==> src/rtl/lw_hazard_stall_controller_if.sv <==
// Signal bundle between the MIPS32 ID/EX/MEM pipeline registers and the load-use/dmem stall controller.
// dmem_ready is sampled each cycle a load sits in MEM: high means read data is valid and the load completes; low means hold.
interface lw_hazard_stall_controller_if #(
  parameter int REG_ADDR_W = 5,
  parameter int CNT_W      = 16
);
  logic                  id_valid;
  logic                  id_lw;
  logic [REG_ADDR_W-1:0] id_dest;
  logic [REG_ADDR_W-1:0] id_rs;
  logic [REG_ADDR_W-1:0] id_rt;
  logic                  id_uses_rs;
  logic                  id_uses_rt;
  logic                  dmem_ready;
  logic                  pc_write;
  logic                  ifid_write;
  logic                  idex_write;
  logic                  idex_bubble;
  logic                  exmem_write;
  logic                  mem_timeout;
  logic [CNT_W-1:0]      stall_count;
  logic [1:0]            dbg_state;

  modport master (
    output id_valid, id_lw, id_dest, id_rs, id_rt, id_uses_rs, id_uses_rt, dmem_ready,
    input  pc_write, ifid_write, idex_write, idex_bubble, exmem_write, mem_timeout,
           stall_count, dbg_state
  );

  modport slave (
    input  id_valid, id_lw, id_dest, id_rs, id_rt, id_uses_rs, id_uses_rt, dmem_ready,
    output pc_write, ifid_write, idex_write, idex_bubble, exmem_write, mem_timeout,
           stall_count, dbg_state
  );
endinterface

==> src/rtl/lw_hazard_stall_controller.sv <==
// Load-use hazard detection and variable-latency dmem freeze for a 5-stage MIPS32 pipeline.
// Tracks lw in EX and MEM, inserts ID/EX bubbles, and freezes everything while a load waits on dmem.
module lw_hazard_stall_controller #(
  parameter int REG_ADDR_W   = 5,
  parameter int FORWARDING   = 1,
  parameter int MAX_MEM_WAIT = 15,
  parameter int CNT_W        = 16
) (
  input logic                      clock,
  input logic                      reset_n,
  lw_hazard_stall_controller_if.slave bus
);

  typedef enum logic [1:0] {
    S_RUN      = 2'd0,
    S_MEM_WAIT = 2'd1,
    S_ERROR    = 2'd2
  } state_t;

  localparam bit           L_USE_MEM_HZ = (FORWARDING == 0);
  localparam logic [8:0]   L_MAX_WAIT   = 9'(MAX_MEM_WAIT);

  state_t                r_state;
  state_t                w_state_nxt;
  logic                  r_ex_lw;
  logic [REG_ADDR_W-1:0] r_ex_dest;
  logic                  r_mem_lw;
  logic [REG_ADDR_W-1:0] r_mem_dest;
  logic [7:0]            r_wait_cnt;
  logic [7:0]            w_wait_cnt_nxt;
  logic [8:0]            w_cnt_inc;
  logic [CNT_W-1:0]      r_stall_count;
  logic                  w_hz_ex;
  logic                  w_hz_mem;
  logic                  w_hazard;
  logic                  w_wait;
  logic                  w_err;
  logic                  w_freeze;
  logic                  w_bubble;

  assign w_hz_ex  = bus.id_valid & r_ex_lw & (r_ex_dest != '0) &
                    ((bus.id_uses_rs & (bus.id_rs == r_ex_dest)) |
                     (bus.id_uses_rt & (bus.id_rt == r_ex_dest)));
  assign w_hz_mem = bus.id_valid & r_mem_lw & (r_mem_dest != '0) &
                    ((bus.id_uses_rs & (bus.id_rs == r_mem_dest)) |
                     (bus.id_uses_rt & (bus.id_rt == r_mem_dest)));
  assign w_hazard = w_hz_ex | (L_USE_MEM_HZ & w_hz_mem);
  assign w_wait   = r_mem_lw & ~bus.dmem_ready;
  assign w_err    = (r_state == S_ERROR);
  // A pending dmem wait outranks the hazard; the bubble follows once the freeze releases.
  assign w_freeze = ~w_err & w_wait;
  assign w_bubble = ~w_err & ~w_wait & w_hazard;
  assign w_cnt_inc = {1'b0, r_wait_cnt} + 9'd1;

  always_ff @(posedge clock or negedge reset_n) begin
    if (!reset_n) begin
      r_state    <= S_RUN;
      r_wait_cnt <= '0;
    end else begin
      r_state    <= w_state_nxt;
      r_wait_cnt <= w_wait_cnt_nxt;
    end
  end

  always_comb begin
    w_state_nxt    = r_state;
    w_wait_cnt_nxt = r_wait_cnt;
    case (r_state)
      S_RUN, S_MEM_WAIT: begin
        if (w_wait) begin
          w_wait_cnt_nxt = w_cnt_inc[7:0];
          w_state_nxt    = (w_cnt_inc >= L_MAX_WAIT) ? S_ERROR : S_MEM_WAIT;
        end else begin
          w_wait_cnt_nxt = '0;
          w_state_nxt    = S_RUN;
        end
      end
      default: w_state_nxt = S_ERROR;
    endcase
  end

  always_comb begin
    bus.pc_write    = 1'b0;
    bus.ifid_write  = 1'b0;
    bus.idex_write  = 1'b0;
    bus.idex_bubble = 1'b0;
    bus.exmem_write = 1'b0;
    bus.mem_timeout = 1'b0;
    if (!reset_n) begin
      bus.mem_timeout = 1'b0;
    end else if (w_err) begin
      bus.mem_timeout = 1'b1;
    end else if (w_wait) begin
      bus.pc_write = 1'b0;
    end else if (w_hazard) begin
      bus.idex_write  = 1'b1;
      bus.idex_bubble = 1'b1;
      bus.exmem_write = 1'b1;
    end else begin
      bus.pc_write    = 1'b1;
      bus.ifid_write  = 1'b1;
      bus.idex_write  = 1'b1;
      bus.exmem_write = 1'b1;
    end
  end

  // Slots mirror the lw-ness of whatever sits in the EX and MEM pipeline registers.
  always_ff @(posedge clock or negedge reset_n) begin
    if (!reset_n) begin
      r_ex_lw    <= 1'b0;
      r_ex_dest  <= '0;
      r_mem_lw   <= 1'b0;
      r_mem_dest <= '0;
    end else if (!w_freeze && !w_err) begin
      r_mem_lw   <= r_ex_lw;
      r_mem_dest <= r_ex_dest;
      if (w_bubble) begin
        r_ex_lw   <= 1'b0;
        r_ex_dest <= '0;
      end else begin
        r_ex_lw   <= bus.id_valid & bus.id_lw;
        r_ex_dest <= bus.id_dest;
      end
    end
  end

  always_ff @(posedge clock or negedge reset_n) begin
    if (!reset_n) begin
      r_stall_count <= '0;
    end else if ((w_freeze || w_bubble) && (r_stall_count != '1)) begin
      r_stall_count <= r_stall_count + 1'b1;
    end
  end

  assign bus.stall_count = r_stall_count;
  assign bus.dbg_state   = r_state;

endmodule

==> src/flat_wrapper.sv <==
// flat-port wrapper written by rule: the top's interface ports become plain ports
module lw_hazard_stall_controller_flat 
#(
  parameter int REG_ADDR_W   = 5,
  parameter int FORWARDING   = 1,
  parameter int MAX_MEM_WAIT = 15,
  parameter int CNT_W        = 16
)
  (clock, reset_n, bus_id_valid, bus_id_lw, bus_id_dest, bus_id_rs, bus_id_rt, bus_id_uses_rs, bus_id_uses_rt, bus_dmem_ready, bus_pc_write, bus_ifid_write, bus_idex_write, bus_idex_bubble, bus_exmem_write, bus_mem_timeout, bus_stall_count, bus_dbg_state);
  lw_hazard_stall_controller_if #(.REG_ADDR_W(REG_ADDR_W), .CNT_W(CNT_W)) bus_i ();
  input logic clock;
  input logic reset_n;
  input wire logic [$bits(bus_i.id_valid)-1:0] bus_id_valid;
  input wire logic [$bits(bus_i.id_lw)-1:0] bus_id_lw;
  input wire logic [$bits(bus_i.id_dest)-1:0] bus_id_dest;
  input wire logic [$bits(bus_i.id_rs)-1:0] bus_id_rs;
  input wire logic [$bits(bus_i.id_rt)-1:0] bus_id_rt;
  input wire logic [$bits(bus_i.id_uses_rs)-1:0] bus_id_uses_rs;
  input wire logic [$bits(bus_i.id_uses_rt)-1:0] bus_id_uses_rt;
  input wire logic [$bits(bus_i.dmem_ready)-1:0] bus_dmem_ready;
  output wire logic [$bits(bus_i.pc_write)-1:0] bus_pc_write;
  output wire logic [$bits(bus_i.ifid_write)-1:0] bus_ifid_write;
  output wire logic [$bits(bus_i.idex_write)-1:0] bus_idex_write;
  output wire logic [$bits(bus_i.idex_bubble)-1:0] bus_idex_bubble;
  output wire logic [$bits(bus_i.exmem_write)-1:0] bus_exmem_write;
  output wire logic [$bits(bus_i.mem_timeout)-1:0] bus_mem_timeout;
  output wire logic [$bits(bus_i.stall_count)-1:0] bus_stall_count;
  output wire logic [$bits(bus_i.dbg_state)-1:0] bus_dbg_state;
  assign bus_i.id_valid = bus_id_valid;
  assign bus_i.id_lw = bus_id_lw;
  assign bus_i.id_dest = bus_id_dest;
  assign bus_i.id_rs = bus_id_rs;
  assign bus_i.id_rt = bus_id_rt;
  assign bus_i.id_uses_rs = bus_id_uses_rs;
  assign bus_i.id_uses_rt = bus_id_uses_rt;
  assign bus_i.dmem_ready = bus_dmem_ready;
  assign bus_pc_write = bus_i.pc_write;
  assign bus_ifid_write = bus_i.ifid_write;
  assign bus_idex_write = bus_i.idex_write;
  assign bus_idex_bubble = bus_i.idex_bubble;
  assign bus_exmem_write = bus_i.exmem_write;
  assign bus_mem_timeout = bus_i.mem_timeout;
  assign bus_stall_count = bus_i.stall_count;
  assign bus_dbg_state = bus_i.dbg_state;
  lw_hazard_stall_controller #(.REG_ADDR_W(REG_ADDR_W), .FORWARDING(FORWARDING), .MAX_MEM_WAIT(MAX_MEM_WAIT), .CNT_W(CNT_W)) u_core (.clock(clock), .reset_n(reset_n), .bus(bus_i));
endmodule
==> config.mk <==
export PLATFORM = ihp-sg13g2
export DESIGN_NAME = lw_hazard_stall_controller_flat
export DESIGN_NICKNAME = d
export VERILOG_FILES = /design/src/rtl/lw_hazard_stall_controller_if.sv /design/src/rtl/lw_hazard_stall_controller.sv /design/src/flat_wrapper.sv
export SDC_FILE = /design/constraint.sdc
export NUM_CORES = 1
export LEC_CHECK = 0
export ABC_AREA = 1
export ABC_CLOCK_PERIOD_IN_PS = 1700
export BUFFER_PORTS_ARGS = -buffer_cell sg13g2_buf_2
export CORE_MARGIN = 20
export CORE_UTILIZATION = 49
export CTS_CLUSTER_SIZE = 5
export DETAILED_ROUTE_END_ITERATION = 10
export PLACE_DENSITY = 0.86
export SYNTH_ARGS = -nofsm -noshare
export SYNTH_HDL_FRONTEND = slang
export SYNTH_SLANG_ARGS = --single-unit
==> constraint.sdc <==
create_clock -name clock -period 1.7 [get_ports clock]
set_input_delay 0.085 -clock clock [delete_from_list [all_inputs] [get_ports clock]]
set_output_delay 0.085 -clock clock [all_outputs]
set_load 0.005 [all_outputs]
==> results of run 1 <==
-- Yosys cell counts --
library cell / number
sg13g2_nand2_1: 49
sg13g2_dfrbpq_1: 33
sg13g2_inv_1: 33
sg13g2_nor2_1: 29
sg13g2_nand3_1: 21
sg13g2_o21ai_1: 14
sg13g2_a21oi_1: 8
sg13g2_nor2b_1: 8
sg13g2_xnor2_1: 6
sg13g2_nor3_1: 5
sg13g2_xor2_1: 5
sg13g2_and2_1: 3
sg13g2_buf_1: 3
sg13g2_nand2_2: 3
sg13g2_nand4_1: 3
sg13g2_nor3_2: 3
sg13g2_a221oi_1: 2
sg13g2_and3_1: 2
sg13g2_buf_4: 2
sg13g2_a22oi_1: 1
sg13g2_buf_8: 1
sg13g2_inv_2: 1
sg13g2_nor4_1: 1
-- registers in the layout (all words and copies together), names as in the netlist --
signal / cells
u_core.r_mem_lw: 1
u_core.bus.stall_count: 16
u_core.r_ex_dest: 5
u_core.bus.dbg_state: 2
u_core.r_ex_lw: 1
u_core.r_wait_cnt: 8
-- where the power goes --
part	switching, mW	internal, mW	total [mW]
clock	0.188	0.206	0.394
combinational	0.133	0.115	0.248
sequential	0.0508	1.15	1.21
total	0.372	1.48	1.85
-- stage by stage --
step                setup WS [ps]  hold slack (ps)    util  instances
floorplan                   109.5            182.0       -        236
global placement            120.7            251.1  0.5778        289
detailed placement          17.52            253.3  0.5778        289
CTS                         73.97            17.07  0.6048        306
global route                3.510            17.96  0.6068        307
finish                      125.4            27.48  0.6068        307
-- cell type report --
type / instances / area, um2 / share of cell area
Clock buffer: 9 / 130.6 / 0.03304
Clock inverter: 7 / 38.10 / 0.009637
Inverter: 34 / 186.9 / 0.04727
Multi-Input combinational cell: 163 / 1455 / 0.3681
Sequential cell: 33 / 1618 / 0.4094
Timing Repair Buffer: 61 / 524.4 / 0.1326
-- repair_timing --
action                                 CTS  global route
resized for setup                        0             2
setup buffers                            1             1
pin swaps                                1             2
endpoints found under the hold margin    0             0
setup endpoints to repair                1            15
-- kinds of logic after synthesis --
logic type,synth area share
and+or+nand+nor,0.3161
buffers and inverters,0.07848
DFF,0.4856
AOI/OAI and AO/OA,0.07192
xor gates and xnor gates,0.04796
-- worst max-delay path: cells and delay by family (launching register included) --
family                 cells  cell delay (ps)
buffers and inverters      1              170
DFF                        1              230
and+or+nand+nor           10             1060
-- worst paths after layout --
kind	from	endpoint	slack, ps	cells past startpoint
worst max-delay path	u_core.bus.stall_count[1]	u_core.bus.stall_count[9]	130	11
worst max register to register	u_core.bus.stall_count[1]	u_core.bus.stall_count[9]	130	11
worst min register to register	u_core.r_wait_cnt[5]	u_core.r_wait_cnt[5]	300	2
min in group asynchronous	reset_n	u_core.bus.dbg_state[0]	230	2
worst min-delay path	bus_id_dest[0]	u_core.r_ex_dest[0]	30	3
max in group asynchronous	reset_n	u_core.r_wait_cnt[2]	1030	4
-- metal layers --
metal	part of all wire	GRT usage	up-vias
Metal4	0.014	0	0
Metal2	0.57	0.1621	710
Metal5	0	0	-
Metal1	-	-	916
Metal3	0.42	0.08453	21
==> impl_metrics.py, run 1 <==
metrics = {
    "logic_synthesis": {
        "yosys.area.top_type_share": 0.4856,
        "synthesis.instances": 236,
        "synth.lib_cells_used.distinct": 23,
        "synth_nets": 258,
        "postSynthRegisterBits": 33,
        "netlist_area_um2": 3329,
        "postSynthAreaPerCell_um2": 14.11,
        "synth_top_cell_by_area": "sg13g2_dfrbpq_1",
        "ys_seq_area_frac": 0.4856,
        "ys.warnings.count": 1,
        "synth.area.top_cells": "sg13g2_dfrbpq_1 (49%), sg13g2_nand2_1 (11%), sg13g2_nor2_1 (6.3%)",
    },
    "layout": {
        "finalInstanceArea_um2": 3954,
        "fillCellCount": 353,
        "layout.cells.most_common_list": "sg13g2_nand2_1 (48), sg13g2_buf_2 (45), sg13g2_inv_1 (40), sg13g2_dfrbpq_1 (32), sg13g2_nor2_1 (29)",
        "proportion_of_layout_cells_with_a_drive_suffix_above_1": 0.2052,
        "layout-area-overhead-vs-synth_pct": 18.75,
        "layout_commonest_cell": "sg13g2_nand2_1",
        "nNetsFinal": 324,
        "diodes": 0,
    },
    "setup_path": {
        "cp_cell_sequence": "nand2_2 -> nor3_2 -> nand4_1 -> nor3_2 -> nand3_1 -> nor3_2 -> nand3_1 -> nand2_2 -> buf_1 -> nand2_1 -> nand2_1",
        "crit_slowest_cell": "sg13g2_dfrbpq_1",
        "path_max_fanout": 7,
        "crit_path_frequent_cell": "sg13g2_nor3_2",
        "worstPathArrival_ps": 1680,
        "startpoint_type": "flop",
        "worst_path_largest_cell_delay_ps": 230,
        "endpoint_required_time_on_the_critical_path_ps": 1800,
        "critPathKind": "reg2reg",
        "crit_path_end_kind": "flop",
    },
    "floorplanning": {
        "floorplan.die.width_um": 122.4,
        "initial_core_util": 0.5110,
        "core_outline_area_um2": 6516,
        "die_height_um": 122.4,
        "io_pins": 46,
        "site_row_count": 21,
        "n_tap_cell": 0,
        "fp.dieArea_um2": 14990,
    },
    "outcome": {
        "outcome": "finished, final reports clean",
    },
    "timing": {
        "max-slew-margin-rel": 0.8980,
        "worst_slew_pin_slew_ps": 255.8,
        "final_report_hold_violation_count": 0,
        "worst_clock_skew_ps": 2.084,
        "drv_fanout": 0,
        "layout_min_cycle_time_ps": 1575,
        "setup-tns-final_ps": 0,
        "clock.fmax_mhz": 635.1,
        "setup_viol": 0,
        "final_max_slew_viol_count": 0,
        "rsz0062_at_grt": "no",
        "final_min_period_over_clock_period": 0.9262,
    },
    "clock_network": {
        "cts_root_buf": "sg13g2_buf_4",
        "cts.sinks": 33,
        "cts.reportedPaths.clkPinSlew_ps": 40,
        "holdBufCountCts": 0,
        "cts_htree_levels": 3,
        "cts_inserted_buffers": 9,
        "clkLatencyLatePin_ps": 220,
        "clock_path_buffers": 2,
        "cts_tree": "built",
    },
    "global_route": {
        "grt_max_degree": 9,
        "antenna_found_initial": 0,
        "grt_first_pass_wirelength_um": 10140,
        "grt.overflow.total": 0,
        "all_layer_global_routing_usage": 0.05911,
        "grt_pass1_vias": 1707,
    },
    "worst_hold_path": {
        "holdCritPathClass": "in2reg",
    },
    "placed_design": {
        "place_area_um2": 3765,
        "post-dp-hpwl_um": 5066,
        "placement.io_buffers": 45,
        "rd_place_congestion": 0.5401,
    },
    "route": {
        "wl_metal3_um": 2586,
        "metal2_length_um": 3487,
        "wl_per_cell_um": 20.07,
        "detailroute.wirelength.metal4_um": 86,
        "antenna_violating_nets_post_route": 0,
        "number_of_remaining_drc_errors": 0,
        "num_vias": 1647,
        "route.detailed.vias_per_inst": 5.365,
        "drt_first_iter_violations": 68,
        "drt-pass1-iter-count": 4,
        "postRouteWirelength_um": 6160,
    },
    "power_and_ir_drop": {
        "power.static_leakage_nw": 180.4,
        "ir_drop_mv": 2.662,
        "power_per_cell_area_nw_per_um2": 467.4,
        "total_chip_power_mw": 1.848,
    },
    "job": {
        "maxCapViolCount": 0,
    },
}
No activity file was read; power rests on OpenSTA's default activity.
==> inputs of run 2 (changes only) <==
- BUFFER_PORTS_ARGS: -buffer_cell sg13g2_buf_2 -> -buffer_cell sg13g2_buf_4
- CORE_MARGIN: 20 -> default
- MAX_ROUTING_LAYER: default -> Metal4
==> impl_metrics.py, run 2 (synthesized netlist as in run 1, its figures left out) <==
metrics = {
    "outcome": {
        "outcome": "finished, final reports clean",
    },
    "layout": {
        "proportion_of_layout_cells_with_a_drive_suffix_above_1": 0.2215,
        "largest_register_ffs": 16,
        "layout-area-overhead-vs-synth_pct": 26.38,
        "nNetsFinal": 324,
        "layout.core_utilization": 0.6458,
        "fillCellCount": 349,
        "diodes": 0,
        "seq_area_um2": 1620,
        "layout.cells.most_common_list": "sg13g2_buf_4 (54), sg13g2_nand2_1 (49), sg13g2_inv_1 (40), sg13g2_dfrbpq_1 (31), sg13g2_nor2_1 (28)",
        "layout_commonest_cell": "sg13g2_buf_4",
        "layout.cells.non_filler": 307,
        "multi_input_area_um2": 1455,
    },
    "timing": {
        "drv_fanout": 0,
        "worst_slew_pin_slew_ps": 204.0,
        "max-slew-margin-rel": 0.9186,
        "setup_viol": 0,
        "worst_clock_skew_ps": 4.142,
        "final_report_hold_violation_count": 0,
        "setup-tns-final_ps": 0,
        "clock.fmax_mhz": 635.4,
        "rsz0062_at_grt": "no",
        "worst_slack_ps": 126.1,
        "final_max_slew_viol_count": 0,
        "final_min_period_over_clock_period": 0.9258,
        "layout_min_cycle_time_ps": 1574,
    },
    "placed_design": {
        "placement.io_buffers": 45,
        "placed_cells": 289,
        "pre_cts_ws_ps": 53.25,
        "post-dp-hpwl_um": 4829,
        "rd_place_congestion": 0.5591,
    },
    "worst_hold_path": {
        "timing.hold.worst.start": "bus_id_dest[3]",
        "holdCritPathClass": "in2reg",
    },
    "job": {
        "maxCapViolCount": 0,
    },
    "global_route": {
        "globalRoutemetal4Util": 0,
        "antenna_found_initial": 0,
        "grt.overflow.total": 0,
        "all_layer_global_routing_usage": 0.08914,
        "grt.busiest_layer": "Metal2",
        "metal2_track_demand_over_resource_in_global_routing": 0.1695,
        "grt_use_metal3": 0.09574,
        "grt_first_pass_wirelength_um": 9885,
        "grt_max_degree": 9,
        "grt_pass1_vias": 1709,
    },
    "setup_path": {
        "crit_path_end_kind": "flop",
        "path_max_fanout": 8,
        "startpoint_type": "flop",
        "crit-reg2reg-launch": "u_core.bus.stall_count[2]",
        "endpoint_required_time_on_the_critical_path_ps": 1800,
        "startpoint": "u_core.bus.stall_count[2]",
        "critPathKind": "reg2reg",
        "worstPathArrival_ps": 1670,
    },
    "floorplanning": {
        "core_outline_area_um2": 6516,
        "initial_core_util": 0.5110,
        "io_pins": 46,
        "die_height_um": 117.4,
        "n_tap_cell": 0,
        "fp.dieArea_um2": 13790,
        "floorplan.die.width_um": 117.4,
        "site_row_count": 21,
    },
    "route": {
        "route.detailed.vias_per_inst": 5.322,
        "drt_first_iter_violations": 88,
        "postRouteWirelength_um": 6009,
        "detailroute.wirelength.metal4_um": 94,
        "num_vias": 1634,
        "wl_per_cell_um": 19.57,
        "metal2_length_um": 3333,
        "number_of_remaining_drc_errors": 0,
        "drt-pass1-iter-count": 4,
        "wl_metal3_um": 2580,
        "antenna_violating_nets_post_route": 0,
    },
    "power_and_ir_drop": {
        "power_frac_seq": 0.639,
        "power.static_leakage_nw": 168.4,
        "p_sw_frac": 0.2032,
        "clock_power_share": 0.211,
        "power.net_switching_mw": 0.3856,
        "power_per_cell_area_nw_per_um2": 451.0,
        "total_chip_power_mw": 1.898,
        "logic_gate_share_of_total_power": 0.151,
        "ir_drop_mv": 5.478,
        "power_report.internal_total_mw": 1.512,
    },
    "clock_network": {
        "cts_inserted_buffers": 9,
        "clock_path_buffers": 2,
        "holdBufCountCts": 0,
        "cts.reportedPaths.clkPinSlew_ps": 40,
        "cts.sinks": 33,
        "cts_htree_levels": 3,
        "cts_tree": "built",
        "clkLatencyLatePin_ps": 220,
        "cts_root_buf": "sg13g2_buf_4",
    },
}
run 2: path summary, 6_finish.rpt:
check / end / cells past startpoint / slack, ps
min in group asynchronous: u_core.bus.stall_count[8] / 1 / 60
worst max register to register: u_core.bus.stall_count[2] / 11 / 130
worst min register to register: u_core.r_mem_lw / 2 / 310
worst max-delay path: u_core.bus.stall_count[2] / 11 / 130
max in group asynchronous: u_core.r_wait_cnt[4] / 4 / 1000
worst min-delay path: u_core.r_ex_dest[3] / 3 / 30
run 2: stage by stage:
step / area, um2 / hold WS [ps]
2_1_floorplan: 3329 / 182.0
3_3_place_gp: 4013 / 251.1
3_5_place_dp: 4013 / 258.0
4_1_cts: 4182 / 25.21
5_1_grt: 4208 / 17.42
6_report: 4208 / 32.35
run 2: worst max-delay path, cell delays in order, from the launching register on:
cell,delay (ps)
sg13g2_dfrbpq_1,230
sg13g2_inv_1,80
sg13g2_nor3_2,120
sg13g2_nand4_1,160
sg13g2_nor3_2,140
sg13g2_nand3_1,130
sg13g2_nor3_2,100
sg13g2_nand3_1,130
sg13g2_buf_2,140
sg13g2_buf_2,120
sg13g2_nand3_1,50
sg13g2_nand2_1,60
run 2: layer usage:
metal   share of wire  vias to the layer above
Metal2           0.55                      700
Metal3           0.43                       22
Metal5              0                        -
Metal1              -                      912
Metal4          0.016                        0
run 2: what timing repair did:
item / 4_1_cts / 5_1_grt
setup buffers: 0 / 2
setup endpoints to repair: 0 / 15
gates resized for setup: 0 / 5
run 2: layout make-up:
cell class	count	share of cell area
Multi-Input combinational cell	163	0.3458
Sequential cell	33	0.3851
Clock inverter	7	0.009056
Clock buffer	9	0.03105
Inverter	34	0.04442
Timing Repair Buffer	61	0.1846
run 2: power groups by stage:
stage	logic [mW]	registers [mW]	clock network, mW
floorplan	0.152	1.21	0
global placement	0.282	1.21	0
detailed placement	0.287	1.22	0
CTS	0.289	1.21	0.408
global route	0.323	1.22	0.449
finish	0.286	1.21	0.400
==> inputs of run 3 (changes only) <==
==> constraint.sdc (replaced) <==
create_clock -name clock -period 1.7 [get_ports clock]
set_input_delay 0.17 -clock clock [delete_from_list [all_inputs] [get_ports clock]]
set_output_delay 0.17 -clock clock [all_outputs]
set_load 0.005 [all_outputs]
==> impl_metrics.py, run 3 (synthesized netlist as in run 1, its figures left out) <==
metrics = {
    "outcome": {
        "outcome": "finished, final reports clean",
    },
    "route": {
        "detailroute.wirelength.metal4_um": 73,
        "number_of_remaining_drc_errors": 0,
        "num_vias": 1630,
        "drt-pass1-iter-count": 4,
        "antenna_violating_nets_post_route": 0,
        "wl_per_cell_um": 19.71,
        "postRouteWirelength_um": 6050,
        "route.detailed.vias_per_inst": 5.309,
        "metal2_length_um": 3411,
        "wl_metal3_um": 2565,
        "drt_first_iter_violations": 79,
    },
    "job": {
        "maxCapViolCount": 0,
    },
    "floorplanning": {
        "core_outline_area_um2": 6516,
        "floorplan.die.width_um": 117.4,
        "io_pins": 46,
        "site_row_count": 21,
        "n_tap_cell": 0,
        "initial_core_util": 0.5110,
        "fp.dieArea_um2": 13790,
        "die_height_um": 117.4,
    },
    "timing": {
        "worst_clock_skew_ps": 5.044,
        "worst_slack_ps": 118.2,
        "final_min_period_over_clock_period": 0.9305,
        "layout_min_cycle_time_ps": 1582,
        "final_report_hold_violation_count": 0,
        "clock.fmax_mhz": 632.2,
        "max-slew-margin-rel": 0.9202,
        "setup_viol": 0,
        "final_max_slew_viol_count": 0,
        "worst_slew_pin_slew_ps": 200.0,
        "drv_fanout": 0,
    },
    "setup_path": {
        "endpoint_required_time_on_the_critical_path_ps": 1800,
        "startpoint_type": "flop",
        "crit_path_end_kind": "flop",
        "crit_slowest_cell": "sg13g2_dfrbpq_1",
        "worstPathArrival_ps": 1680,
        "critPathKind": "reg2reg",
        "cp_cell_sequence": "nand2_2 -> nor3_2 -> nand4_1 -> nor3_2 -> nand3_1 -> nor3_2 -> nand3_1 -> buf_2 -> buf_2 -> nand3_1 -> nand2_1",
        "path_max_fanout": 8,
        "worst_path_largest_cell_delay_ps": 240,
    },
    "placed_design": {
        "post-dp-hpwl_um": 4924,
        "pre_cts_ws_ps": 37.15,
        "placement.io_buffers": 45,
        "rd_place_congestion": 0.5592,
        "placed_cells": 290,
        "place_area_um2": 4021,
    },
    "layout": {
        "layout_commonest_cell": "sg13g2_buf_4",
        "finalInstanceArea_um2": 4200,
        "layout.cells.non_filler": 307,
        "proportion_of_layout_cells_with_a_drive_suffix_above_1": 0.2117,
        "diodes": 0,
        "layout.cells.most_common_list": "sg13g2_buf_4 (54), sg13g2_nand2_1 (49), sg13g2_inv_1 (40), sg13g2_dfrbpq_1 (32), sg13g2_nor2_1 (29)",
        "largest_register_ffs": 16,
        "nNetsFinal": 324,
        "layout-area-overhead-vs-synth_pct": 26.16,
    },
    "power_and_ir_drop": {
        "ir_drop_mv": 7.032,
        "power_per_cell_area_nw_per_um2": 449.8,
        "power.static_leakage_nw": 165.8,
    },
    "global_route": {
        "grt.overflow.total": 0,
        "all_layer_global_routing_usage": 0.08945,
        "antenna_found_initial": 0,
        "grt_first_pass_wirelength_um": 9957,
        "grt_pass1_vias": 1700,
        "grt_max_degree": 9,
    },
    "clock_network": {
        "cts_inserted_buffers": 9,
        "cts.sinks": 33,
        "cts_htree_levels": 3,
        "clock_path_buffers": 2,
        "cts_root_buf": "sg13g2_buf_4",
        "clkLatencyLatePin_ps": 220,
        "cts_tree": "built",
        "cts.reportedPaths.clkPinSlew_ps": 40,
    },
    "worst_hold_path": {
        "holdCritPathClass": "in2reg",
    },
}
[run 3: stage by stage]
step                setup TNS (ps)  power [mW]  utilization  hold slack [ps]
global route                -107.0       1.986       0.6447            97.49
detailed placement               0       1.507       0.6171            300.9
floorplan                        0       1.359            -            267.0
CTS                              0       1.903       0.6430            104.1
finish                           0       1.889       0.6447            112.0
global placement                 0       1.496       0.6171            291.5
[run 3: power by group]
part | internal (mW) | switching (mW)
sequential | 1.15 | 0.0562
clock | 0.206 | 0.187
combinational | 0.149 | 0.136
total | 1.51 | 0.379
[run 3: critical path, delay by kind of cell (launching register included)]
family	cells	cell delay (ps)
AND/OR/NAND/NOR	9	960
buffers and inverters	2	270
flip-flops	1	240
[run 3: worst paths after layout]
| path | startpoint | to | slack [ps] | cells after the start |
|---|---|---|---|---|
| max | u_core.bus.stall_count[1] | u_core.bus.stall_count[2] | 120 | 11 |
| min | bus_id_dest[3] | u_core.r_ex_dest[3] | 110 | 3 |
| max reg2reg | u_core.bus.stall_count[1] | u_core.bus.stall_count[2] | 120 | 11 |
| min reg2reg | u_core.bus.stall_count[8] | u_core.bus.stall_count[8] | 310 | 2 |
| max in group asynchronous | reset_n | u_core.bus.dbg_state[1] | 980 | 4 |
| min in group asynchronous | reset_n | u_core.bus.stall_count[8] | 140 | 1 |
[run 3: cell type report]
| class | count | area, um2 |
|---|---|---|
| inverters | 34 | 186.9 |
| repair buffers | 61 | 774.7 |
| clock buffers | 9 | 130.6 |
| clock inverters | 7 | 38.10 |
| multi-input cells | 163 | 1452 |
| flip-flops and latches | 33 | 1618 |
| fillers | 363 | 2315 |
[run 3: what timing repair did]
| item | in CTS | in global routing |
|---|---|---|
| setup buffers | 0 | 1 |
| resized for setup | 0 | 2 |
| hold buffers | 0 | 0 |
| setup endpoints to repair | 0 | 12 |
[run 3: metal layers]
metal   up-vias  part of all wire  track usage
Metal3       12              0.42      0.09729
Metal1      918                 -            -
Metal2      700              0.56       0.1684
Metal5        -                 0            -
Metal4        0             0.012            0
